==> config.mk <==
export PLATFORM = ihp-sg13g2
export DESIGN_NAME = hdmi_mode_sequencer
export DESIGN_NICKNAME = d
export VERILOG_FILES = /design/src/rtl/hdmi_mode_sequencer.sv
export SDC_FILE = /design/constraint.sdc
export NUM_CORES = 1
export LEC_CHECK = 0
export ABC_CLOCK_PERIOD_IN_PS = 1900
export BUFFER_PORTS_ARGS = -buffer_cell sg13g2_buf_2
export CAP_MARGIN = 25
export CORE_ASPECT_RATIO = 1.25
export CORE_UTILIZATION = 35
export CTS_CLUSTER_SIZE = 8
export DETAILED_ROUTE_END_ITERATION = 8
export SYNTH_ARGS = -nofsm -noshare
export SYNTH_HDL_FRONTEND = slang
export SYNTH_SLANG_ARGS = --single-unit
==> constraint.sdc <==
create_clock -name clk_pixel -period 1.9 [get_ports clk_pixel]
set_input_delay 0.095 -clock clk_pixel [delete_from_list [all_inputs] [get_ports clk_pixel]]
set_output_delay 0.095 -clock clk_pixel [all_outputs]
set_load 0.05 [all_outputs]
==> src/rtl/hdmi_mode_sequencer.sv <==
// Debounces the requested video standard and sequences a clean switch of the HDMI
// cores: frame-aligned reset pulse, then blank/mute until the new timing settles.
module hdmi_mode_sequencer #(
  parameter int DEBOUNCE_CYCLES = 1024,
  parameter int RESET_CYCLES    = 16,
  parameter int SETTLE_FRAMES   = 2,
  parameter int FRAME_TIMEOUT   = 1048575
) (
  input  logic        clk_pixel,
  input  logic        reset,
  input  logic        pal_mode_req,
  input  logic [10:0] cx,
  input  logic [9:0]  cy,
  output logic        pal_mode,
  output logic        hdmi_reset,
  output logic        video_blank,
  output logic        audio_mute,
  output logic        busy
);

  localparam int CNT_MAX = (DEBOUNCE_CYCLES > RESET_CYCLES) ? DEBOUNCE_CYCLES : RESET_CYCLES;
  localparam int CNT_W   = $clog2(CNT_MAX) + 1;
  localparam int TMR_W   = $clog2(FRAME_TIMEOUT) + 1;
  localparam int FRM_W   = $clog2(SETTLE_FRAMES) + 1;

  localparam logic [CNT_W-1:0] CNT_ONE  = CNT_W'(1);
  localparam logic [CNT_W-1:0] DEB_LAST = CNT_W'(DEBOUNCE_CYCLES);
  localparam logic [CNT_W-1:0] RST_LAST = CNT_W'(RESET_CYCLES - 1);
  localparam logic [TMR_W-1:0] TMR_ONE  = TMR_W'(1);
  localparam logic [TMR_W-1:0] TMR_LAST = TMR_W'(FRAME_TIMEOUT - 1);
  localparam logic [FRM_W-1:0] FRM_ONE  = FRM_W'(1);
  localparam logic [FRM_W-1:0] FRM_DONE = FRM_W'(SETTLE_FRAMES);

  typedef enum logic [2:0] {IDLE, DEBOUNCE, WAIT_FRAME, RESETTING, SETTLE} state_t;

  state_t           state, state_n;
  logic [CNT_W-1:0] cnt, cnt_n;
  logic [TMR_W-1:0] timer, timer_n;
  logic [FRM_W-1:0] frames, frames_n, frames_inc;
  logic             pal_n;
  logic             frame_start, frame_start_d, frame_pulse;

  // Reset value of 1 keeps a 0,0 position held across reset from looking like a new frame
  assign frame_start = (cx == 11'd0) && (cy == 10'd0);
  assign frame_pulse = frame_start && !frame_start_d;

  always_comb begin
    state_n    = state;
    cnt_n      = cnt;
    timer_n    = timer;
    frames_n   = frames;
    pal_n      = pal_mode;
    frames_inc = frames + FRM_ONE;
    case (state)
      IDLE: begin
        if (pal_mode_req != pal_mode) begin
          state_n = DEBOUNCE;
          cnt_n   = CNT_ONE;
        end
      end
      DEBOUNCE: begin
        if (pal_mode_req == pal_mode) begin
          state_n = IDLE;
        end else if (cnt == DEB_LAST) begin
          state_n = WAIT_FRAME;
          timer_n = '0;
        end else begin
          cnt_n = cnt + CNT_ONE;
        end
      end
      WAIT_FRAME: begin
        // A revert wins over a coincident frame boundary or timeout
        if (pal_mode_req == pal_mode) begin
          state_n = IDLE;
        end else if (frame_pulse || (timer == TMR_LAST)) begin
          state_n = RESETTING;
          pal_n   = pal_mode_req;
          cnt_n   = '0;
        end else begin
          timer_n = timer + TMR_ONE;
        end
      end
      RESETTING: begin
        if (cnt == RST_LAST) begin
          state_n  = SETTLE;
          frames_n = '0;
          timer_n  = '0;
        end else begin
          cnt_n = cnt + CNT_ONE;
        end
      end
      SETTLE: begin
        // A missing frame pulse still counts once the timeout expires
        if (frame_pulse || (timer == TMR_LAST)) begin
          timer_n  = '0;
          frames_n = frames_inc;
          if (frames_inc == FRM_DONE) state_n = IDLE;
        end else begin
          timer_n = timer + TMR_ONE;
        end
      end
      default: state_n = IDLE;
    endcase
  end

  // Outputs are registered from the next state so they line up with the state register
  always_ff @(posedge clk_pixel) begin
    if (reset) begin
      state         <= RESETTING;
      pal_mode      <= pal_mode_req;
      hdmi_reset    <= 1'b1;
      video_blank   <= 1'b1;
      audio_mute    <= 1'b1;
      busy          <= 1'b1;
      cnt           <= '0;
      timer         <= '0;
      frames        <= '0;
      frame_start_d <= 1'b1;
    end else begin
      state         <= state_n;
      pal_mode      <= pal_n;
      hdmi_reset    <= (state_n == RESETTING);
      video_blank   <= (state_n == WAIT_FRAME) || (state_n == RESETTING) || (state_n == SETTLE);
      audio_mute    <= (state_n == WAIT_FRAME) || (state_n == RESETTING) || (state_n == SETTLE);
      busy          <= (state_n != IDLE);
      cnt           <= cnt_n;
      timer         <= timer_n;
      frames        <= frames_n;
      frame_start_d <= frame_start;
    end
  end

endmodule

==> Yosys cells after proc, flatten, opt, wreduce, memory -nomap -nowiden <==
Cells that the tools add are included.
{ "classes": {"n_addsub": 3, "n_eq_ne": 24, "mux": 30, "reduce_logical": 19} }
{ "ops": {"columns": ["op", "n"], "rows": [
  ["two-way mux 21 bit", 6],
  ["one-hot mux 21 bit (4 select lines)", 1],
  ["two-way mux 11 bit", 6],
  ["one-hot mux 11 bit (4 select lines)", 1],
  ["two-way mux 3 bit", 8],
  ["inequality test 2 bit, second input constant", 11],
  ["adder 21 x 1 -> 21 bit, second input constant", 1],
  ["equality test 21 x 20 -> 1 bit, second input constant", 1],
  ["one-hot mux 3 bit (5 select lines)", 1],
  ["equality test 3 x 2 -> 1 bit, second input constant", 4],
  ["adder 11 x 1 -> 11 bit, second input constant", 1],
  ["equality test 11 bit, second input constant", 1],
  ["equality test 11 x 4 -> 1 bit, second input constant", 1],
  ["zero test 11 bit", 1],
  ["zero test 10 bit", 1],
  ["nonzero test 4 bit", 2],
  ["AND reduction 7 bit", 1],
  ["equality test 3 bit, second input constant", 2],
  ["AND reduction 3 bit", 2],
  ["AND reduction 6 bit", 1],
  ["nonzero test 2 bit", 3],
  ["two-way mux 1 bit", 4],
  ["two-way mux 2 bit", 2],
  ["one-hot mux 2 bit (2 select lines)", 1],
  ["other kinds (10)", 13]
]} }
{ "word_totals": {"reg_bits": 42, "in_bits": 24} }

==> Logic depth before layout (Yosys ltp) <==
Gate-level depths: netlist of run 1.
{ "logic_depth": {"ltp_word": 10, "depth_mapped": 10} }

==> Worst setup path before layout of run 1 <==
OpenSTA, ideal clock, no wires.
{ "synth_path": {"path_type": "reg-to-reg", "start": "reg pal_mode", "end": "reg timer[16]", "setup_time_ns": 0.122, "t_arrival_ns": 1.271, "required_time_ns": 1.778, "path_slack_ns": 0.507, "stages_incl_launch_ff": 10, "period_less_slack_ns": 1.393, "path_cell_list": "dfrbpq_1 > xor2_1 > o21ai_1 > nand2_1 > o21ai_1 > buf_4 > nand2b_1 > nand2_1 > buf_1 > nor2_1"} }
{ "synth_between": {"elab_chain_cells": 3, "elab_cells_between_ends": 4, "cone_classes": "eq/ne (3); reduce/logical (1)"} }
{ "synth_rtl": {"columns": ["element", "line", "source"], "rows": [
  ["start: declaration", "14", "output logic pal_mode,"],
  ["start signal: assignment", "110", "pal_mode <= pal_mode_req;"],
  ["start signal: assignment", "121", "pal_mode <= pal_n;"],
  ["equality test 1 bit *", "62, 73", null],
  ["inequality test 2 bit (no source line)", null, null],
  ["AND reduction 6 bit (no source line) *", null, null],
  ["end signal: assignment", "127", "timer <= timer_n;"],
  ["end: declaration", "38", "logic [TMR_W-1:0] timer, timer_n;"]
]} }
Every way passes the cells marked *; elsewhere a longest branch is shown, timed or not.
A chain may end at the register's enable or synchronous reset.

==> Worst setup path after layout of run 1 <==
{ "layout_path": {"start": "reg timer[15]", "end": "reg timer[3]"} }
{ "layout_between": {"elab_chain_cells": 4, "elab_cells_between_ends": 6, "cone_classes": "eq/ne (2); mux (2); reduce/logical (2)"} }
{ "layout_rtl": {"columns": ["element", "line"], "rows": [
  ["equality test 21 x 20 -> 1 bit *", "75, 94"],
  ["logical OR 1 bit *", "75, 94"],
  ["inequality test 2 bit (no source line) or two-way mux 21 bit (tied branches)", null],
  ["AND reduction 6 bit (no source line) or one-hot mux 21 bit (4 select lines) (tied branches)", null]
]} }
Marked as above.

==> impl_metrics.tcl, run 1 <==
set metrics [dict create \
    clk_path_buf_depth 2 \
    grt_pass1_wl_mm 12.9 \
    taps 0 \
    place.gp.congestion 0.436 \
    worstPathArrival_ps 1820 \
    antenna_cells 0 \
    yosysWarnings 1 \
    die_w_um 137 \
    worst_slew_pin_slew_ps 228 \
    ios 29 \
    synthMuxAreaShare 0.0121 \
    fin_tns_setup_ps 0 \
    wl_metal3_mm 2.72 \
    ir_drop_uv 2800 \
    cts-htree-levels 3 \
    synth_compound_area_frac 0.117 \
    critical_path.max_stage_delay_ps 230 \
    grt_overflow 0 \
    portBuffers 28 \
    first_iter_violations 179 \
    clk_pin_slew_worst_paths_ps 50 \
    wl_metal2_mm 4.58 \
    crit_type "flop to flop" \
    dpl.hpwl_mm 6.16 \
    clock_skew_ps 6.25 \
    rows 33 \
    max_freq_mhz 582 \
    final_nets 399 \
    grt_max_degree 9 \
    yosysMostFrequentCell "dfrbpq_1" \
    crit_path_end_kind "flop" \
    synth-xor-area-share 0.0579 \
    dieArea_um2 22100 \
    crit_required_ps 2000 \
    leakage_uw 0.471 \
    synth_area_per_cell_um2 15.5 \
    crit_buf_inv 3 \
    period_share 0.905 \
    max-slew-margin-rel 0.909 \
    detail-route-antenna-nets 0 \
    wl_metal4_um 456 \
    clock_latency_ps 230 \
    powerDensity_nw_per_um2 319 \
    crit_family "simple AND/OR/NAND/NOR gates" \
    placed_cells 362 \
    yosysSeqAreaShare 0.456 \
    start_util 0.359 \
    fill_cells 804 \
    drv_fanout 0 \
    yosys-top-cells-area "dfrbpq_1 (46%), o21ai_1 (5.4%), xnor2_1 (4.8%)" \
    cap_viol_max_count 0 \
    final.min_clock_period_ps 1720 \
    synthCells 290 \
    synth-seq-cells 42 \
    synth_top_area_frac 0.456 \
    synth_comb_area_leader "simple AND/OR/NAND/NOR gates" \
    grt_pass1_vias 2224 \
    slew_viol_final 0 \
    viasPerCell 5.85 \
    antenna_found_initial 0 \
    first_pass_iters 5 \
    cp_max_fo 8 \
    hold_viol 0 \
    hp-class "input port to flop" \
    cts-buffers-inserted 9 \
    area_growth_pct 16.4 \
    cp_cell_sequence "nand4_1 -> buf_2 -> nor4_2 -> nand3_1 -> nand2_2 -> buf_1 -> buf_1 -> nor4_1 -> xnor2_1 -> nor2_1" \
    critPathLaunchType "flop" \
    vias 2216 \
    coreArea_um2 12600 \
    fp.dieH_um 162 \
    drive_above_1_share 0.127 \
    synth-simple-area-share 0.315 \
    synth-main-ff-cell "dfrbpq_1" \
    grt_usage 0.0515 \
    outcome "complete, no violations" \
    synth_area_um2 4510 \
    clock-sinks 42 \
    setup_violations 0 \
    crit_top_cell "buf_1" \
    slowest_stage "dfrbpq_1" \
    synth_area_leader_cell "dfrbpq_1" \
    synthTopCellsByCount "dfrbpq_1 (42), nor2_1 (28), o21ai_1 (27), nand2_1 (25), nor4_1 (18)" \
    post-route-drc-count 0 \
    root_buffer "buf_4" \
    drt_wl_total_mm 7.79 \
    wl_per_cell_um 20.6 \
    synth_cell_type_count 34 \
    fin_cells 379 \
    tritoncts "done" \
    rsz0062_at_grt "no" \
]
==> what timing repair did <==
action,in CTS,in global routing
endpoints found under the setup margin,0,5
setup buffers,0,1
endpoints found under the hold margin,1,0
hold buffers,1,0
resized for setup,0,0
==> area by class of cell <==
| class | count | area (µm²) | area share |
|---|---|---|---|
| clock buffers | 9 | 131 | 0.0249 |
| clock inverters | 6 | 32.7 | 0.00622 |
| inverters | 12 | 65.3 | 0.0124 |
| multi-input cells | 224 | 2270 | 0.432 |
| flip-flops and latches | 42 | 2060 | 0.392 |
| tie cells | 42 | 305 | 0.0581 |
| repair buffers | 44 | 388 | 0.0740 |
==> registers in the layout (all words and copies together), names as in the netlist <==
register and cells:
cnt 11, busy 1, hdmi_reset 1, frame_start_d 1
audio_mute 1, state 3, timer 21, frames 2
pal_mode 1
==> cells by family (layout without fill, tap and decap cells) <==
family | Yosys count | after routing
simple gates | 150 | 150
compound gates | 53 | 53
flops | 42 | 42
buf+inv | 23 | 71
xor+xnor | 18 | 18
mux | 3 | 3
other cells | 1 | 42
==> per-layer routing <==
metal / vias up / track usage / part of all wire
Metal5: - / 0 / 0.0046
Metal4: 4 / 0 / 0.059
Metal3: 57 / 0.0654 / 0.35
Metal2: 969 / 0.149 / 0.59
Metal1: 1186 / - / -
==> power breakdown <==
group / total [µW] / switching [µW] / internal (µW)
clock network: 389 / 205 / 184
registers: 1190 / 6.80 / 1190
logic: 87.8 / 54.4 / 33.4
total: 1670 / 267 / 1400
==> worst reg2reg max path: stages, from the launching register on <==
cell and delay (ps):
dfrbpq_1 230, nand4_1 120, buf_2 120, nor4_2 210, nand3_1 190, nand2_2 100, buf_1 160, buf_1 210
nor4_1 80, xnor2_1 110, nor2_1 60
==> metrics by stage <==
stage                     total power, µW  setup WS, ps  hold slack [ps]  instance area, µm²   util
after floorplan                      1260           507              226                4810      -
after global placement               1290           180              227                5060  0.402
after detailed placement             1290           150              229                5060  0.402
after CTS                            1690           125             71.4                5240  0.417
after global routing                 1740          2.31             57.2                5250  0.417
final                                1670           181             87.2                5250  0.417
==> worst paths after layout <==
kind,slack [ps],cells after the start,from,end
setup / recovery,180,10,timer[15],timer[3]
hold / removal,90,2,pal_mode_req,pal_mode
setup reg to reg,180,10,timer[15],timer[3]
hold reg to reg,330,1,timer[13],timer[13]
==> layout by cell type, fill, tap and decap left out, drive strengths merged, types with 2 or more instances in the layout <==
master / synthesis / layout
nand2b: 5 / 5
a21o: 8 / 8
nor2b: 7 / 7
nor2: 29 / 29
tiehi: 1 / 42
nor3: 17 / 17
and4: 2 / 2
dfrbpq: 42 / 42
buf: 11 / 52
nand2: 26 / 26
a22oi: 2 / 2
nor4: 21 / 21
o21ai: 27 / 27
or2: 8 / 8
mux2: 3 / 3
or4: 3 / 3
xor2: 3 / 3
xnor2: 15 / 15
a21oi: 15 / 15
or3: 6 / 6
inv: 12 / 18
nand3: 8 / 8
nand4: 9 / 9
and2: 8 / 8
Power figures use the tool's default switching activity.
==> inputs of run 2 (changes only) <==
Settings changed: CTS_BUF_LIST from default to sg13g2_buf_4, REMOVE_ABC_BUFFERS from default to 1.
==> impl_metrics.tcl, run 2 (synthesis gave the netlist of run 1 again) <==
set metrics [dict create \
    cp_max_fo 7 \
    crit_type "flop to flop" \
    worst_slew_pin_slew_ps 298 \
    cts-buffers-inserted 9 \
    clock_latency_ps 230 \
    slowest_stage "nor4_2" \
    clk_path_buf_depth 2 \
    period_share 0.893 \
    setup_slack_ps 203 \
    drive_above_1_share 0.123 \
    cts-htree-levels 3 \
    antenna_found_initial 0 \
    final_util 0.417 \
    ios 29 \
    worstPathArrival_ps 1810 \
    start_util 0.359 \
    clk_pin_slew_worst_paths_ps 50 \
    rows 33 \
    hold_viol 0 \
    portBuffers 28 \
    largest_reg_flops 21 \
    critical_path.max_stage_delay_ps 240 \
    detail-route-antenna-nets 0 \
    fp.dieH_um 162 \
    fin_cells 381 \
    dieArea_um2 22100 \
    slew_viol_final 0 \
    die_w_um 137 \
    drt_wl_total_mm 7.83 \
    first_iter_violations 110 \
    final_nets 401 \
    powerDensity_nw_per_um2 319 \
    critPathLaunchType "flop" \
    top_register "timer" \
    pre_cts_slack_ps 169 \
    outcome "complete, no violations" \
    grt.busiest_layer "Metal2" \
    crit_path_end_kind "flop" \
    area_growth_pct 16.3 \
    grt_usage 0.0500 \
    dpl.hpwl_mm 6.05 \
    tritoncts "done" \
    coreArea_um2 12600 \
    r2r_setup_slack_ps 200 \
    root_buffer "buf_4" \
    hp-class "input port to flop" \
    cap_viol_max_count 0 \
    max-slew-margin-rel 0.881 \
    grt_overflow 0 \
    vias 2216 \
    cp_cell_sequence "nand4_1 -> nor4_2 -> nand3_1 -> nand2_2 -> buf_1 -> buf_1 -> nor4_1 -> xnor2_1 -> nor2_1" \
    metal2_usage 0.143 \
    taps 0 \
    post-route-drc-count 0 \
    crit_buf_inv 2 \
    clock_skew_ps 4.42 \
    final.min_clock_period_ps 1700 \
    grt_pass1_wl_mm 12.4 \
    p_total_uw 1670 \
    viasPerCell 5.82 \
    fin_tns_setup_ps 0 \
    top_regs "timer x21, cnt x11, state x3" \
    drv_fanout 0 \
    use_metal3 0.0651 \
    layout_common_cells "dfrbpq_1 (42), tiehi (42), buf_2 (29)" \
    place.gp.congestion 0.454 \
    max_freq_mhz 589 \
    crit_required_ps 2010 \
    antenna_cells 0 \
    grt_pass1_vias 2030 \
    rsz0062_at_grt "no" \
    placed_cells 363 \
    clock-sinks 42 \
    setup_violations 0 \
    fill_cells 803 \
    hold_buffers 0 \
    ir_drop_uv 4140 \
    gr-usage-metal4 0 \
    grt_max_degree 9 \
    crit_family "simple AND/OR/NAND/NOR gates" \
    wl_per_cell_um 20.5 \
    crit_top_cell "buf_1" \
    leakage_uw 0.471 \
    first_pass_iters 4 \
]
[run 2: layer usage]
metal / share of wire / wire length, µm
Metal5: 0 / 0
Metal4: 0.039 / 307
Metal3: 0.36 / 2840
Metal2: 0.60 / 4680
[run 2: metrics by stage]
step / hold WS (ps) / instance area, µm²
floorplan: 148 / 4700
global placement: 277 / 5060
detailed placement: 270 / 5060
CTS: 11.5 / 5220
global route: 9.06 / 5250
finish: 29.1 / 5250
[run 2: path summary, 6_finish.rpt]
path         cells past startpoint      start         to
max                              9  timer[16]  timer[16]
min                              2      reset  frames[0]
max reg2reg                      9  timer[16]  timer[16]
min reg2reg                      1  timer[13]  timer[13]
[run 2: repair_timing]
action,in CTS,in global routing
resized for setup,0,0
setup endpoints to repair,0,2
setup buffers,0,3
[run 2: cell type report]
class | count | area, µm² | share of cell area
timing repair buffer | 46 | 386 | 0.0737
clock inverter | 6 | 32.7 | 0.00623
multi-input combinational | 224 | 2270 | 0.432
clock buffer | 9 | 131 | 0.0249
tie | 42 | 305 | 0.0581
inverter | 12 | 65.3 | 0.0125
sequential | 42 | 2060 | 0.392
[run 2: report_power, final]
group	total [µW]	internal, µW	switching (µW)
registers	1190	1190	6.97
logic	86.1	32.5	53.6
clock network	392	183	208
total	1670	1400	269
[run 2: worst register-to-register path, stage delays in order, from the launching register on]
cell      delay (ps)
dfrbpq_1         220
nand4_1          210
nor4_2           240
nand3_1          180
nand2_2          100
buf_1            170
buf_1            190
nor4_1            90
xnor2_1          100
nor2_1            60
==> inputs of run 3 (changes only) <==
Settings changed: CAP_MARGIN 25 to 5, CELL_PAD_IN_SITES_DETAIL_PLACEMENT from default to 2, CELL_PAD_IN_SITES_GLOBAL_PLACEMENT from default to 2, PLACE_DENSITY_LB_ADDON from default to 0.1.
==> impl_metrics.tcl, run 3 (synthesis gave the netlist of run 1 again) <==
set metrics [dict create \
    crit_family "simple AND/OR/NAND/NOR gates" \
    dpl.hpwl_mm 7.61 \
    min_to "timer[0]" \
    clock-sinks 42 \
    taps 0 \
    wl_per_cell_um 25.7 \
    grt_overflow 0 \
    cap_viol_max_count 0 \
    grt_max_degree 9 \
    rsz0062_at_grt "no" \
    dieArea_um2 22100 \
    hp-class "input port to flop" \
    cp_max_fo 6 \
    final.min_clock_period_ps 1730 \
    reg2reg_depth 9 \
    worst_slew_pin_slew_ps 270 \
    coreArea_um2 12600 \
    first_iter_violations 84 \
    rr_startpoint "cnt[5]" \
    crit_required_ps 2020 \
    crit_buf_inv 2 \
    largest_reg_flops 21 \
    ios 29 \
    ir_drop_uv 2760 \
    first_pass_iters 4 \
    max-slew-margin-rel 0.892 \
    final_util 0.419 \
    grt_usage 0.0643 \
    die_w_um 137 \
    cp_cell_sequence "nor4_2 -> nand2_1 -> o21ai_1 -> o21ai_1 -> buf_1 -> buf_1 -> nor4_1 -> xnor2_1 -> nor2_1" \
    place.gp.congestion 0.463 \
    cts-htree-levels 3 \
    antenna_found_initial 0 \
    start_util 0.359 \
    clk_pin_slew_worst_paths_ps 50 \
    layout_common_cells "dfrbpq_1 (42), tiehi (42), buf_2 (29)" \
    whs_path_depth 2 \
    top_regs "timer x21, cnt x11, state x3" \
    rows 33 \
    clock_skew_ps 8.46 \
    antenna_cells 0 \
    top_register "timer" \
    p_total_uw 1700 \
    tritoncts "done" \
    setup_violations 0 \
    critical_path.max_stage_delay_ps 230 \
    fin_tns_setup_ps 0 \
    crit_path_end_kind "flop" \
    outcome "complete, no violations" \
    fill_cells 874 \
    r2r_setup_slack_ps 170 \
    critPathLaunchType "flop" \
    leakage_uw 0.462 \
    fp.dieH_um 162 \
    area_growth_pct 16.9 \
    vias 2215 \
    drv_fanout 0 \
    clk_path_buf_depth 2 \
    hold_viol 0 \
    period_share 0.908 \
    powerDensity_nw_per_um2 322 \
    slowest_stage "dfrbpq_1" \
    worstPathArrival_ps 1840 \
    place_area_um2 5070 \
    detail-route-antenna-nets 0 \
    viasPerCell 5.84 \
    portBuffers 28 \
    post-route-drc-count 0 \
    root_buffer "buf_4" \
    max_freq_mhz 579 \
    clock_latency_ps 240 \
    slew_viol_final 0 \
    drive_above_1_share 0.132 \
    reg2reg_to "timer[5]" \
    min_from "reset" \
    grt_pass1_vias 2451 \
    final_nets 399 \
    hold_buffers 0 \
    cts-buffers-inserted 9 \
    drt_wl_total_mm 9.75 \
    fin_area_um2 5270 \
    grt_pass1_wl_mm 15.9 \
    crit_type "flop to flop" \
]
-- run 3: changes by cell type in the layout (fill, tap and decap cells not counted), sizes merged --
cell / previous run / this run
buf: 55 / 53
-- run 3: metrics by stage --
step	instances	hold WS (ps)	worst slack (ps)
detailed placement	362	284	88.9
global placement	362	275	117
finish	379	31.6	174
floorplan	320	148	168
CTS	377	26.8	54.2
global route	379	30.0	6.57
-- run 3: repair_timing --
item	in CTS	in global routing
resized for setup	0	1
setup buffers	0	2
endpoints found under the setup margin	0	8
-- run 3: report_power, final --
group | switching, µW | internal [µW]
logic | 57.6 | 33.3
clock network | 230 | 184
registers | 7.16 | 1190
total | 294 | 1400
-- run 3: area by class of cell --
cell class / instances / area, µm² / area share
sequential: 42 / 2060 / 0.390
clock buffer: 9 / 131 / 0.0248
timing repair buffer: 44 / 412 / 0.0781
clock inverter: 6 / 32.7 / 0.00620
inverter: 12 / 65.3 / 0.0124
tie: 42 / 305 / 0.0578
multi-input combinational: 224 / 2270 / 0.430
-- run 3: worst reg2reg max path, stage by stage, from the launching register on --
cell      delay, ps
dfrbpq_1        230
nor4_2          170
nand2_1         180
o21ai_1         230
o21ai_1         130
buf_1           160
buf_1           140
nor4_1          180
xnor2_1         130
nor2_1           50
-- run 3: worst max-delay path by stage --
stage	startpoint	end	depth (start not counted)	slack, ps
2_1_floorplan	pal_mode	timer[7]	7	170
3_3_place_gp	timer[15]	timer[3]	9	120
3_5_place_dp	timer[15]	timer[3]	9	90
4_1_cts	timer[16]	timer[20]	9	50
5_1_grt	cnt[1]	timer[6]	9	7
6_report	cnt[5]	timer[5]	9	170
-- run 3: routing by layer --
layer | GRT usage | wire (µm) | vias up
Metal3 | 0.0885 | 3600 | 24
Metal4 | 0 | 94 | 2
Metal5 | 0 | 6 | -
Metal2 | 0.177 | 6050 | 1006
Metal1 | - | - | 1183
